File: config.mk
export PLATFORM = asap7
export DESIGN_NAME = seq_detector_param_flat
export DESIGN_NICKNAME = d
export VERILOG_FILES = /design/src/rtl/seq_detector_param_pkg.sv /design/src/rtl/seq_detector_param_if.sv /design/src/rtl/seq_detector_param_prefix_next.sv /design/src/rtl/seq_detector_param.sv /design/src/flat_wrapper.sv
export SDC_FILE = /design/constraint.sdc
export NUM_CORES = 1
export LEC_CHECK = 0
export BUFFER_PORTS_ARGS = -buffer_cell BUFx2_ASAP7_75t_R
export CAP_MARGIN = 10
export CORE_AREA = 1 1 5.1 5.3
export CORNER = WC
export CTS_BUF_LIST = BUFx8_ASAP7_75t_R
export DETAILED_ROUTE_END_ITERATION = 16
export DIE_AREA = 0 0 6.1 6.3
export HOLD_SLACK_MARGIN = 5.0
export SLEW_MARGIN = 5
export SYNTH_ARGS = -nofsm -noshare
export SYNTH_HDL_FRONTEND = slang
export SYNTH_SLANG_ARGS = --single-unit
File: constraint.sdc
# times in ps, capacitances in fF
create_clock -name clk -period 410 [get_ports clk]
set_input_delay 41 -clock clk [delete_from_list [all_inputs] [get_ports clk]]
set_output_delay 41 -clock clk [all_outputs]
set_load 2 [all_outputs]
File: src/rtl/seq_detector_param_pkg.sv
// seqdet_pkg: shared constants, helpers and types for the parametrised
// serial sequence detector (seq_detector_param).
//   SEQDET_MAX_LEN  - longest pattern the detector is built for
//   seqdet_state_w  - width of the prefix-length state register
//   seqdet_mode_e   - overlap / non-overlap detection mode encoding
package seqdet_pkg;

    localparam int SEQDET_MAX_LEN = 16;

    // State k runs 0..len inclusive, so it needs room for len+1 values.
    function automatic int seqdet_state_w(input int len);
        return $clog2(len + 1);
    endfunction

    typedef enum logic {
        SEQDET_NONOVERLAP = 1'b0,
        SEQDET_OVERLAP    = 1'b1
    } seqdet_mode_e;

endpackage

File: src/rtl/seq_detector_param_if.sv
// seq_detector_param_if: serial-data side bundle of the sequence detector.
//   din_valid, din   - qualified serial data bit
//   overlap_en       - 1 = overlapping detection, 0 = non-overlapping
//   clear            - synchronous clear of state and counter
//   detected         - Moore match flag
//   match_count      - saturating match count (only with SEQDET_COUNT_EN)
// Modports: master drives the serial data/controls, slave is the detector.
// Optional feature macro: SEQDET_COUNT_EN.
interface seq_detector_param_if #(
    parameter int CNT_W = 8
) ();
    logic din_valid;
    logic din;
    logic overlap_en;
    logic clear;
    logic detected;

    if (CNT_W < 1) begin : g_cnt_w_chk
        $error("seq_detector_param_if: CNT_W must be at least 1");
    end

`ifdef SEQDET_COUNT_EN
    logic [CNT_W-1:0] match_count;

    modport master (output din_valid, output din, output overlap_en,
                    output clear, input detected, input match_count);
    modport slave  (input din_valid, input din, input overlap_en,
                    input clear, output detected, output match_count);
`else
    modport master (output din_valid, output din, output overlap_en,
                    output clear, input detected);
    modport slave  (input din_valid, input din, input overlap_en,
                    input clear, output detected);
`endif

endinterface

File: src/rtl/seq_detector_param_prefix_next.sv
// seqdet_prefix_next: combinational next-state function of the detector.
// Given the currently matched prefix length k and the incoming bit, returns
// the longest pattern prefix that is a suffix of (prefix k, din).
//   k      - current matched prefix length, 0..PAT_LEN
//   din    - incoming serial bit
//   mode   - overlap / non-overlap; only matters when k == PAT_LEN
//   k_next - next matched prefix length
module seqdet_prefix_next
    import seqdet_pkg::*;
#(
    parameter int                 PAT_LEN = 5,
    parameter logic [PAT_LEN-1:0] PATTERN = 5'b10101,
    parameter int                 SW      = seqdet_state_w(PAT_LEN)
) (
    input  logic [SW-1:0] k,
    input  logic          din,
    input  seqdet_mode_e  mode,
    output logic [SW-1:0] k_next
);

    localparam logic [SW-1:0] K_FULL = SW'(PAT_LEN);

    // Bit p of PATTERN, 0 when p falls outside the pattern.
    function automatic logic pbit(input int p);
        logic [PAT_LEN-1:0] t;
        if (p < 0 || p >= PAT_LEN) return 1'b0;
        t = PATTERN >> p;
        return t[0];
    endfunction

    always_comb begin
        int   kk;
        logic ok;
        // A completed match in non-overlap mode keeps no history.
        kk = (k == K_FULL && mode == SEQDET_NONOVERLAP) ? 0 : int'(k);
        k_next = '0;
        // Prefix position q sits at PATTERN[PAT_LEN-1-q]. Candidate j matches
        // when prefix positions kk-j+1..kk-1 equal positions 0..j-2 and din
        // equals position j-1. Ascending j leaves the longest match.
        for (int j = 1; j <= PAT_LEN; j++) begin
            ok = (j <= kk + 1) && (din == pbit(PAT_LEN - j));
            for (int i = 0; i < PAT_LEN - 1; i++) begin
                if (i < j - 1 && pbit(PAT_LEN - 2 - kk + j - i) != pbit(PAT_LEN - 1 - i))
                    ok = 1'b0;
            end
            if (ok) k_next = SW'(j);
        end
    end

endmodule

File: src/rtl/seq_detector_param.sv
// seq_detector_param: parametrised Moore serial bit-pattern detector.
//   clk    - rising-edge clock
//   reset  - asynchronous active-high reset
//   bus    - seq_detector_param_if.slave (din_valid, din, overlap_en, clear,
//            detected, and match_count when SEQDET_COUNT_EN is defined)
// PATTERN[PAT_LEN-1] is the first bit of the pattern on the wire.
// Optional feature macro: SEQDET_COUNT_EN adds a CNT_W-bit saturating
// match counter on bus.match_count.
module seq_detector_param
    import seqdet_pkg::*;
#(
    parameter int                 PAT_LEN = 5,
    parameter logic [PAT_LEN-1:0] PATTERN = 5'b10101,
    parameter int                 CNT_W   = 8
) (
    input  logic                clk,
    input  logic                reset,
    seq_detector_param_if.slave bus
);

    localparam int              SW     = seqdet_state_w(PAT_LEN);
    localparam logic [SW-1:0]   K_FULL = SW'(PAT_LEN);

    if (PAT_LEN < 2 || PAT_LEN > SEQDET_MAX_LEN) begin : g_len_chk
        $error("seq_detector_param: PAT_LEN out of range 2..16");
    end
    if (CNT_W < 1) begin : g_cnt_w_chk
        $error("seq_detector_param: CNT_W must be at least 1");
    end

    logic [SW-1:0] state_p0;
    logic [SW-1:0] k_next;
    logic          det_p0;
    logic          hit;
    seqdet_mode_e  mode;

    assign mode = seqdet_mode_e'(bus.overlap_en);

    seqdet_prefix_next #(
        .PAT_LEN (PAT_LEN),
        .PATTERN (PATTERN),
        .SW      (SW)
    ) u_prefix_next (
        .k      (state_p0),
        .din    (bus.din),
        .mode   (mode),
        .k_next (k_next)
    );

    // A valid edge landing on the full pattern.
    assign hit = bus.din_valid && (k_next == K_FULL);

    // ---- stage p0: state register; detected is a flop tracking k == PAT_LEN
    always_ff @(posedge clk or posedge reset) begin
        if (reset) begin
            state_p0 <= '0;
            det_p0   <= 1'b0;
        end else if (bus.clear) begin
            state_p0 <= '0;
            det_p0   <= 1'b0;
        end else if (bus.din_valid) begin
            state_p0 <= k_next;
            det_p0   <= (k_next == K_FULL);
        end
    end

    assign bus.detected = det_p0;

`ifdef SEQDET_COUNT_EN
    logic [CNT_W-1:0] cnt_p0;

    function automatic logic [CNT_W-1:0] sat_inc(input logic [CNT_W-1:0] v);
        return (&v) ? v : v + 1'b1;
    endfunction

    always_ff @(posedge clk or posedge reset) begin
        if (reset) begin
            cnt_p0 <= '0;
        end else if (bus.clear) begin
            cnt_p0 <= '0;
        end else if (hit) begin
            cnt_p0 <= sat_inc(cnt_p0);
        end
    end

    assign bus.match_count = cnt_p0;
`else
    logic unused_hit;
    assign unused_hit = hit;
`endif

endmodule
File: src/flat_wrapper.sv
// flat-port wrapper written by rule: the top's interface ports become plain ports
module seq_detector_param_flat import seqdet_pkg::*;
#(
    parameter int                 PAT_LEN = 5,
    parameter logic [PAT_LEN-1:0] PATTERN = 5'b10101,
    parameter int                 CNT_W   = 8
)
  (clk, reset, bus_din_valid, bus_din, bus_overlap_en, bus_clear, bus_detected);
  seq_detector_param_if #(.CNT_W(CNT_W)) bus_i ();
  input  logic clk;
  input  logic reset;
  input wire logic [$bits(bus_i.din_valid)-1:0] bus_din_valid;
  input wire logic [$bits(bus_i.din)-1:0] bus_din;
  input wire logic [$bits(bus_i.overlap_en)-1:0] bus_overlap_en;
  input wire logic [$bits(bus_i.clear)-1:0] bus_clear;
  output wire logic [$bits(bus_i.detected)-1:0] bus_detected;
  assign bus_i.din_valid = bus_din_valid;
  assign bus_i.din = bus_din;
  assign bus_i.overlap_en = bus_overlap_en;
  assign bus_i.clear = bus_clear;
  assign bus_detected = bus_i.detected;
  seq_detector_param #(.PAT_LEN(PAT_LEN), .PATTERN(PATTERN), .CNT_W(CNT_W)) u_core (.clk(clk), .reset(reset), .bus(bus_i));
endmodule
# Word level (Yosys, flattened, before mapping)
# Index checks and enable logic that the tools add are counted.
# totals
output_inout_bits	1
wordCells	120
ff_bits	4
in_bits	6
# classes
bitwise	2
n_eq_ne	2
order_cmp	25
n_addsub	12
n_shift	10
muxes	50
reduce_logical	17
# op_table
operator	n
>> shifter 5 x 32 -> 1 bit, first input constant	10
>= comparator 32 x 4 -> 1 bit, second input constant	8
less-than comparator 32 x 1 -> 1 bit, second input constant	8
<= comparator 3 x 32 -> 1 bit, first input constant	2
subtractor 32 x 2 -> 32 bit, second input constant	2
2-to-1 mux 1 bit	43
<= comparator 2 x 32 -> 1 bit, first input constant	1
<= comparator 4 x 32 -> 1 bit, first input constant	1
subtractor 32 x 3 -> 32 bit, second input constant	1
2-to-1 mux 3 bit	7
subtractor 5 x 3 -> 6 bit, second input constant	2
adder 4 x 3 -> 5 bit, second input constant	2
adder 4 x 4 -> 5 bit, second input constant	2
logical OR 1 bit	10
== test 3 bit, second input constant	2
>= comparator 6 x 4 -> 1 bit, second input constant	1
logical AND 1 bit	6
less-than comparator 6 x 1 -> 1 bit, second input constant	1
subtractor 5 x 2 -> 6 bit, second input constant	1
>= comparator 5 x 4 -> 1 bit, second input constant	1
less-than comparator 5 x 1 -> 1 bit, second input constant	1
adder 3 x 1 -> 4 bit, second input constant	1
<= comparator 3 x 4 -> 1 bit, first input constant	1
subtractor 2 x 3 -> 4 bit, first input constant	1
2 further kinds	3

# Depth between registers and ports, before layout
# Gate-level depths: netlist (run 1).
# logic_depth
word_depth	17
mapped_depth	5
depth_no_buf	4

# Modules after synthesis
# From an unflattened synthesis (run 1), not the netlist that was laid out.
# hier_totals
cells_unflattened	39
area_unflattened_um2	4.418
# modules_own_cells
mod	area_each_um2	cells_each	n_inst	seq_area_each_um2
seq_detector_param	3.455	27	1	1.516
seqdet_prefix_next	0.962	12	1	0.000

# Worst setup path after synthesis (run 1)
# Ideal clock, no wire load.
# synth_path
kind	register to register
start	reg u_core.state_p0[2]
end	reg u_core.state_p0[1]
stages_incl_launch_ff	6
setup_ps	33.0
synth_period_minus_slack_ps	300.4
n_path_buf	1
setup_slack_ps	109.6
required_time_ps	377.0
t_arrival_ps	267.4
cell_sequence	DFFASRHQNx1 -> INVx2 -> OA21x2 -> AO221x1 -> AO32x1 -> BUFx3
# synth_via
elab_chain_len	16
elab_cells_between_ends	99
cone_classes	add/sub: 12; order compare: 24; eq/ne: 1; shift: 10; mux: 37; reduce/logical: 15
# synth_rtl
element	line	rtl
from (decl)	seq_detector_param.sv:31	logic [SW-1:0] state_p0;
from (signal assigned)	seq_detector_param.sv:62	state_p0 <= k_next;
== test 3 bit	seq_detector_param_prefix_next.sv:35	kk = (k == K_FULL && mode == SEQDET_NONOVERLAP) ? 0 : int'(k);
logical AND 1 bit	seq_detector_param_prefix_next.sv:35	
2-to-1 mux 3 bit (*)	seq_detector_param_prefix_next.sv:35	
subtractor 2 x 3 -> 4 bit	seq_detector_param_prefix_next.sv:43	if (i < j - 1 && pbit(PAT_LEN - 2 - kk + j - i) != pbit(PAT_LEN - 1 - i))
adder 4 x 3 -> 5 bit (tied with other cells)	n/a	
subtractor 32 x 2 -> 32 bit (tied with other cells)	seq_detector_param_prefix_next.sv:43	
less-than comparator 32 x 1 -> 1 bit (tied with other cells)	seq_detector_param_prefix_next.sv:26	if (p < 0 || p >= PAT_LEN) return 1'b0;
logical OR 1 bit or 2-to-1 mux 1 bit (tied branches)	seq_detector_param_prefix_next.sv:26	
2-to-1 mux 1 bit, on equally long branches	seq_detector_param_prefix_next.sv:26, seq_detector_param_prefix_next.sv:27	
2-to-1 mux 1 bit, on equally long branches	seq_detector_param_prefix_next.sv:27, seq_detector_param_prefix_next.sv:43	
2-to-1 mux 1 bit or 2-to-1 mux 3 bit (tied branches)	seq_detector_param_prefix_next.sv:43, seq_detector_param_prefix_next.sv:46	
2-to-1 mux 3 bit or 2-to-1 mux 1 bit (tied branches) (2 in series)	seq_detector_param_prefix_next.sv:46, seq_detector_param_prefix_next.sv:43	
2-to-1 mux 3 bit (*)	seq_detector_param_prefix_next.sv:46	if (ok) k_next = SW'(j);
2-to-1 mux 3 bit (*)	seq_detector_param.sv:61	end else if (bus.din_valid) begin
2-to-1 mux 3 bit (*)	seq_detector_param.sv:58	end else if (bus.clear) begin
# Every way passes the cells marked *; elsewhere a longest branch is shown, timed or not. The select of a mux whose other input is x is not followed.
# A chain may end at the register's enable or synchronous reset.

# Worst setup path in the final report (run 1)
# layout_path
start	reg u_core.state_p0[0]
end	reg u_core.state_p0[1]
# The elaborated chain is that of the path after synthesis.

==> summary.md, run 1 <==
| Metric | Value |
|---|---|
| Status | `finished clean` |
| Final worst setup slack | `114 ps` |
| Post-CTS sizing | `0` |
| Ys Warns | `1` |
| Share of layout cells above drive strength 1 | `40.9%` |
| Routed length on M2 | `26 µm` |
| Setup slack at placement | `115 ps` |
| Hold WC Path Type | `in -> reg` |
| Port bufs | `6` |
| Row count | `15` |
| Worst skew pair latency | `57 ps` |
| Starting Density | `24.0%` |
| Worst flop-to-flop path startpoint | `u_core.state_p0[0]` |
| Max incr delay on CP | `102 ps` |
| Number of global-route vias before repair | `332` |
| Largest delay share family, worst path | `compound AO/OA/AOI/OAI gates` |
| Crit path kind | `reg -> reg` |
| Total grt overflow | `0` |
| Number of inserted diodes | `0` |
| Routed WL per cell | `0.892 µm` |
| Final setup TNS | `0 ps` |
| Layout fillers | `99` |
| Final hold violation count | `0` |
| Power Total | `0.0345 mW` |
| Routed wl M4 | `4 µm` |
| Cell area after synthesis | `3.94 µm²` |
| Fin Clk Skew | `0.821 ps` |
| Critical Path AT | `322 ps` |
| VDD IR-drop max | `0.674 mV` |
| CTS clk-pin slew, worst paths | `13 ps` |
| Multi-input gate area | `1.84 µm²` |
| Register area share after synthesis | `38.5%` |
| First-pass GRT wire length | `123 µm` |
| Post-DP HPWL | `54.3 µm` |
| Height of the die | `6.30 µm` |
| Fmax | `3.38 GHz` |
| I/O pin cnt | `7` |
| DR vias | `312` |
| RSZ-0062 raised after global routing | `no` |
| Post-CTS Setup Inserts | `0` |
| Final min period | `296 ps` |
| M3 Wirelength | `31 µm` |
| Layout area overhead | `47.8%` |
| Largest net degree at the start of global routing | `8` |
| Fin. max-slew vios | `0` |
| CP startpoint | `u_core.state_p0[0]` |
| RePlAce Congestion | `0.463` |
| Max-cap viol count | `0` |
| Syn_area_per_cell | `0.119 µm²` |
| CTS max path bufs | `2` |
| Worst-path maximum fanout | `4` |
| WP data required | `436 ps` |
| Hold_buf cts | `1` |
| Core ar. | `16.4 µm²` |
| Worst-path cell chain | `INVx1 > OA21x2 > AO221x1 > AO32x1` |
| CTS Buf Count | `3` |
| Die width | `6.10 µm` |
| H-Tree Depth | `1` |
| First drt pass iteration count | `1` |
| Post-Route WL | `66 µm` |
| Sum of buffers and inverters on the critical path | `1` |
| Distinct cells, synth | `18` |
| DRC | `0` |
| Gr usage total | `2.60%` |
| Crit path capture type | `register` |
| Measured slew at the worst slew-check pin | `75.7 ps` |
| DR iter-0 viols | `0` |
| Routed vias/inst | `4.22` |
| Mapped Cells | `33` |
| Synth top area share | `38.5%` |
| CTS tree | `built` |
| Headroom to the max-slew limit | `76.4%` |
| Antenna-violating nets left | `0` |
| Reg area | `1.52 µm²` |
| CTS Sinks | `4` |
| Final setup fails | `0` |
| Most area-consuming cells after synthesis | `DFFASRHQNx1 39%, OA21x2 10%, INVx1 6.7%` |
| Pleak | `55.2 nW` |
| Tcrit/Tclk final | `72.3%` |
| Slowest-stage cell, CP | `DFFASRHQNx1` |
| Power Density | `5930 mW/mm²` |
| Fin nets | `52` |
| Die footprint | `38.4 µm²` |
| Setup crit start kind | `register` |
| Post-synth top area cell | `DFFASRHQNx1` |
| CTS root buf | `BUFx8` |
| Seq cells post-synth | `4` |
| Worst Min Path Start | `bus_clear` |
-- layout make-up --
type | count | area share [%]
tie cells | 4 | 3.01
clock buffers | 3 | 9.02
multi-input cells | 18 | 31.6
repair buffers | 7 | 8.77
inverters | 8 | 6.52
well taps | 30 | 15.0
flip-flops and latches | 4 | 26.1
-- worst paths after layout --
check                                       to  slack (ps)  cells past startpoint
max                         u_core.state_p0[1]         114                      4
min                        u_core.bus.detected           7                      2
max reg2reg                 u_core.state_p0[1]         114                      4
min reg2reg                u_core.bus.detected         106                      2
max in group asynchronous   u_core.state_p0[1]         375                      3
min in group asynchronous   u_core.state_p0[2]          21                      3
-- placed cells by master (no fill, tap or decap) --
master and count:
BUFx8 3, AO221x1 1, BUFx2 7, AO32x1 1
OR3x1 2, AO21x1 1, AOI21x1 2, INVx1 6
OAI21x1 1, TIEHIx1 4, DFFASRHQNx1 4, NAND2x1 1
AND3x1 1, OA211x2 1, OR2x2 1, INVx2 2
NOR2x1 2, OA21x2 4
-- report_power, final --
group | total [mW] | switching [mW] | internal [mW]
clock | 0.0233 | 0.00401 | 0.0193
sequential | 0.00660 | 0.000461 | 0.00613
combinational | 0.00458 | 0.00238 | 0.00216
-- sequential cells by signal, summed over array words and instances, names as in the netlist --
signal	cells
u_core.bus.detected	1
u_core.state_p0	3
-- Yosys cell counts --
cell type,count
AND3x1,1
INVx2,2
OA21x2,4
DFFASRHQNx1,4
OR3x1,2
OA211x2,1
AO21x1,1
NOR2x1,2
OAI21x1,1
BUFx3,1
BUFx2,1
AOI21x1,2
AO32x1,1
AO221x1,1
INVx1,6
NAND2x1,1
TIEHIx1,1
OR2x2,1
-- metrics by stage --
step                      hold slack [ps]  cell area, µm²  instances  utilization (%)
after floorplan                      25.6            4.07         36                -
after global placement               54.4            5.22         70             31.8
after detailed placement             54.1            5.22         70             31.8
after CTS                            8.58            5.82         74             35.5
after global routing                 8.97            5.82         74             35.5
final                                7.16            5.82         74             35.5
-- routing by layer --
metal / GRT usage (%) / share of wire (%)
M3: 4.56 / 47
M4: 1.03 / 6.1
M6: 0 / 0
M7: 0 / 0
M5: 2.18 / 4.5
M2: 5.14 / 39
-- kinds of logic after synthesis --
family                 count (synthesis)  share of synthesized area (%)
other                                  1                           1.11
buffers and inverters                 10                           13.7
AO/OA/AOI/OAI                         11                           31.1
flip-flops                             4                           38.5
AND/OR/NAND/NOR                        7                           15.6
-- worst reg2reg max path, stage delays in order (launching register included) --
cell	delay [ps]
DFFASRHQNx1	102
INVx1	39
OA21x2	39
AO221x1	44
AO32x1	41
No activity file was read; power rests on OpenSTA's default activity.
==> run 2, diff against run 1 <==
==> constraint.sdc (replaced) <==
# times in ps, capacitances in fF
create_clock -name clk -period 290 [get_ports clk]
set_input_delay 29 -clock clk [delete_from_list [all_inputs] [get_ports clk]]
set_output_delay 29 -clock clk [all_outputs]
set_load 2 [all_outputs]
==> run 2 against run 1 <==
  * Utilization increased by 1.9 points
  * Clock power increased by 42%
  * Register-to-register slack got worse by 110 ps
  * Die area unchanged
  * Setup slack got worse by 110 ps
  * Clock skew decreased by 0.20 ps
  * Count of clock-buffer cells in the layout unchanged
  * Combinational power increased by 57%
  * Largest cell class unchanged
==> summary.md, run 2 (synthesis results as in run 1) <==
| Metric | Value |
|---|---|
| Status | `finished clean (unchanged)` |
| Die width | `6.10 µm (unchanged)` |
| Routed vias/inst | `4.13 (was 4.22)` |
| CTS tree | `built (unchanged)` |
| Total grt overflow | `0 (unchanged)` |
| Row count | `15 (unchanged)` |
| Max-cap viol count | `0 (unchanged)` |
| Worst flop-to-flop path startpoint | `u_core.state_p0[2] (was u_core.state_p0[0])` |
| DRC | `0 (unchanged)` |
| VDD IR-drop max | `1.02 mV (was 0.674 mV)` |
| CTS root buf | `BUFx8 (unchanged)` |
| Height of the die | `6.30 µm (unchanged)` |
| Most flop-heavy register | `u_core.state_p0 (unchanged)` |
| Fin nets | `56 (was 52)` |
| Setup crit start kind | `register (unchanged)` |
| DP Area | `5.37 µm² (was 5.22 µm²)` |
| First drt pass iteration count | `2 (was 1)` |
| Final min period | `288 ps (was 296 ps)` |
| First-pass GRT wire length | `118 µm (was 123 µm)` |
| Hold WC Path Type | `in -> async (was in -> reg)` |
| Headroom to the max-slew limit | `75.8% (was 76.4%)` |
| Antenna-violating nets left | `0 (unchanged)` |
| Critical Path AT | `314 ps (was 322 ps)` |
| Power Density | `8080 mW/mm² (was 5930 mW/mm²)` |
| WP data required | `316 ps (was 436 ps)` |
| Layout fillers | `89 (was 99)` |
| CTS clk-pin slew, worst paths | `13 ps (about the same)` |
| Core ar. | `16.4 µm² (unchanged)` |
| Cell area after layout | `6.12 µm² (was 5.82 µm²)` |
| Share of layout cells above drive strength 1 | `47.9% (was 40.9%)` |
| DR vias | `322 (was 312)` |
| Crit path kind | `reg -> reg (unchanged)` |
| I/O pin cnt | `7 (unchanged)` |
| CTS Buf Count | `3 (unchanged)` |
| DR iter-0 viols | `3 (was 0)` |
| CTS max path bufs | `2 (unchanged)` |
| Post-Route WL | `65 µm (was 66 µm)` |
| CTS Sinks | `4 (unchanged)` |
| H-Tree Depth | `1 (unchanged)` |
| Commonest non-fill, non-tap cell in the layout | `BUFx2 (unchanged)` |
| Worst skew pair latency | `57 ps (about the same)` |
| Number of global-route vias before repair | `339 (was 332)` |
| Routed WL per cell | `0.833 µm (was 0.892 µm)` |
| CP startpoint | `u_core.state_p0[2] (was u_core.state_p0[0])` |
| Setup slack at placement | `1.38 ps (was 115 ps)` |
| Max reg flops | `3 (unchanged)` |
| Die footprint | `38.4 µm² (unchanged)` |
| Post-DP HPWL | `54.8 µm (was 54.3 µm)` |
| Port bufs | `6 (unchanged)` |
| Tcrit/Tclk final | `99.4% (was 72.3%)` |
| Final hold violation count | `0 (unchanged)` |
| RSZ-0062 raised after global routing | `yes (was no)` |
| Fmax | `3.47 GHz (was 3.38 GHz)` |
| Largest net degree at the start of global routing | `8 (unchanged)` |
| Gr usage total | `2.52% (was 2.60%)` |
| Layout area overhead | `55.5% (was 47.8%)` |
| Fin. max-slew vios | `0 (unchanged)` |
| Crit path capture type | `register (unchanged)` |
| Most frequent cells in the layout | `11 x BUFx2, 5 x INVx1, 4 x OA21x2, 4 x DFFASRHQNx1, 4 x TIEHIx1 (was 7 x BUFx2, 6 x INVx1, 4 x OA21x2, 4 x DFFASRHQNx1, 4 x TIEHIx1)` |
| Worst-path maximum fanout | `5 (was 4)` |
| Starting Density | `24.0% (unchanged)` |
| Final setup fails | `0 (unchanged)` |
| Number of inserted diodes | `0 (unchanged)` |
| RePlAce Congestion | `0.472 (was 0.463)` |
| Fin Clk Skew | `0.617 ps (was 0.821 ps)` |
| Final worst setup slack | `1.74 ps (was 114 ps)` |
| Pleak | `61.0 nW (was 55.2 nW)` |
| Measured slew at the worst slew-check pin | `77.5 ps (was 75.7 ps)` |
-- run 2: cell type report --
class                      instances  area (µm²)  share of cell area, %
tie                                4       0.175                   2.86
multi-input combinational         18        1.84                   30.0
inverter                           8       0.394                   6.43
timing repair buffer              11       0.802                   13.1
clock buffer                       3       0.525                   8.57
sequential                         4        1.52                   24.8
tap                               30       0.875                   14.3
-- run 2: worst paths after layout --
| kind | endpoint | slack [ps] | cells after the start |
|---|---|---|---|
| hold / removal | u_core.state_p0[0] | 8 | 3 |
| hold reg to reg | u_core.bus.detected | 107 | 2 |
| min in group clk | u_core.bus.detected | 18 | 3 |
| max in group asynchronous | u_core.state_p0[1] | 268 | 3 |
| setup / recovery | u_core.state_p0[1] | 2 | 4 |
| setup reg to reg | u_core.state_p0[1] | 2 | 4 |
-- run 2: metal layers --
| layer | vias up | global-route usage [%] | wire, µm |
|---|---|---|---|
| M1 | 133 | - | - |
| M4 | 5 | 1.15 | 7 |
| M7 | - | 0 | 0 |
| M5 | 0 | 1.85 | 3 |
| M2 | 162 | 4.33 | 23 |
| M3 | 22 | 5.04 | 31 |
| M6 | 0 | 0 | 0 |
-- run 2: worst max-delay path, stage by stage (launching register included) --
cell	delay (ps)
DFFASRHQNx1	114
INVx2	26
OA21x2	35
AO221x1	42
AO32x1	39
-- run 2: through the flow --
| stage | instances | total power, mW | setup TNS (ps) | utilization [%] | hold slack (ps) |
|---|---|---|---|---|---|
| 6_report | 78 | 0.0495 | 0 | 37.3 | 8.42 |
| 5_1_grt | 78 | 0.0510 | -6.40 | 37.3 | 11.1 |
| 4_1_cts | 78 | 0.0497 | 0 | 37.2 | 9.26 |
| 3_5_place_dp | 72 | 0.0161 | 0 | 32.7 | 42.2 |
| 3_3_place_gp | 72 | 0.0161 | 0 | 32.7 | 42.3 |
| 2_1_floorplan | 36 | 0.0142 | -10.4 | - | 13.6 |
-- run 2: where the power goes --
| group | switching (mW) | total [mW] | internal [mW] | leakage [nW] |
|---|---|---|---|---|
| Sequential | 0.000693 | 0.00937 | 0.00867 | 7.75 |
| Clock | 0.00570 | 0.0330 | 0.0272 | 9.90 |
| Combinational | 0.00349 | 0.00717 | 0.00363 | 43.4 |
| Total | 0.00988 | 0.0495 | 0.0395 | 61.0 |
-- run 2: what timing repair did --
item | 4_1_cts | 5_1_grt
setup buffers | 0 | 0
hold endpoints to repair | 7 | 0
setup endpoints to repair | 0 | 1
resized for setup | 0 | 1
hold buffers | 3 | 0
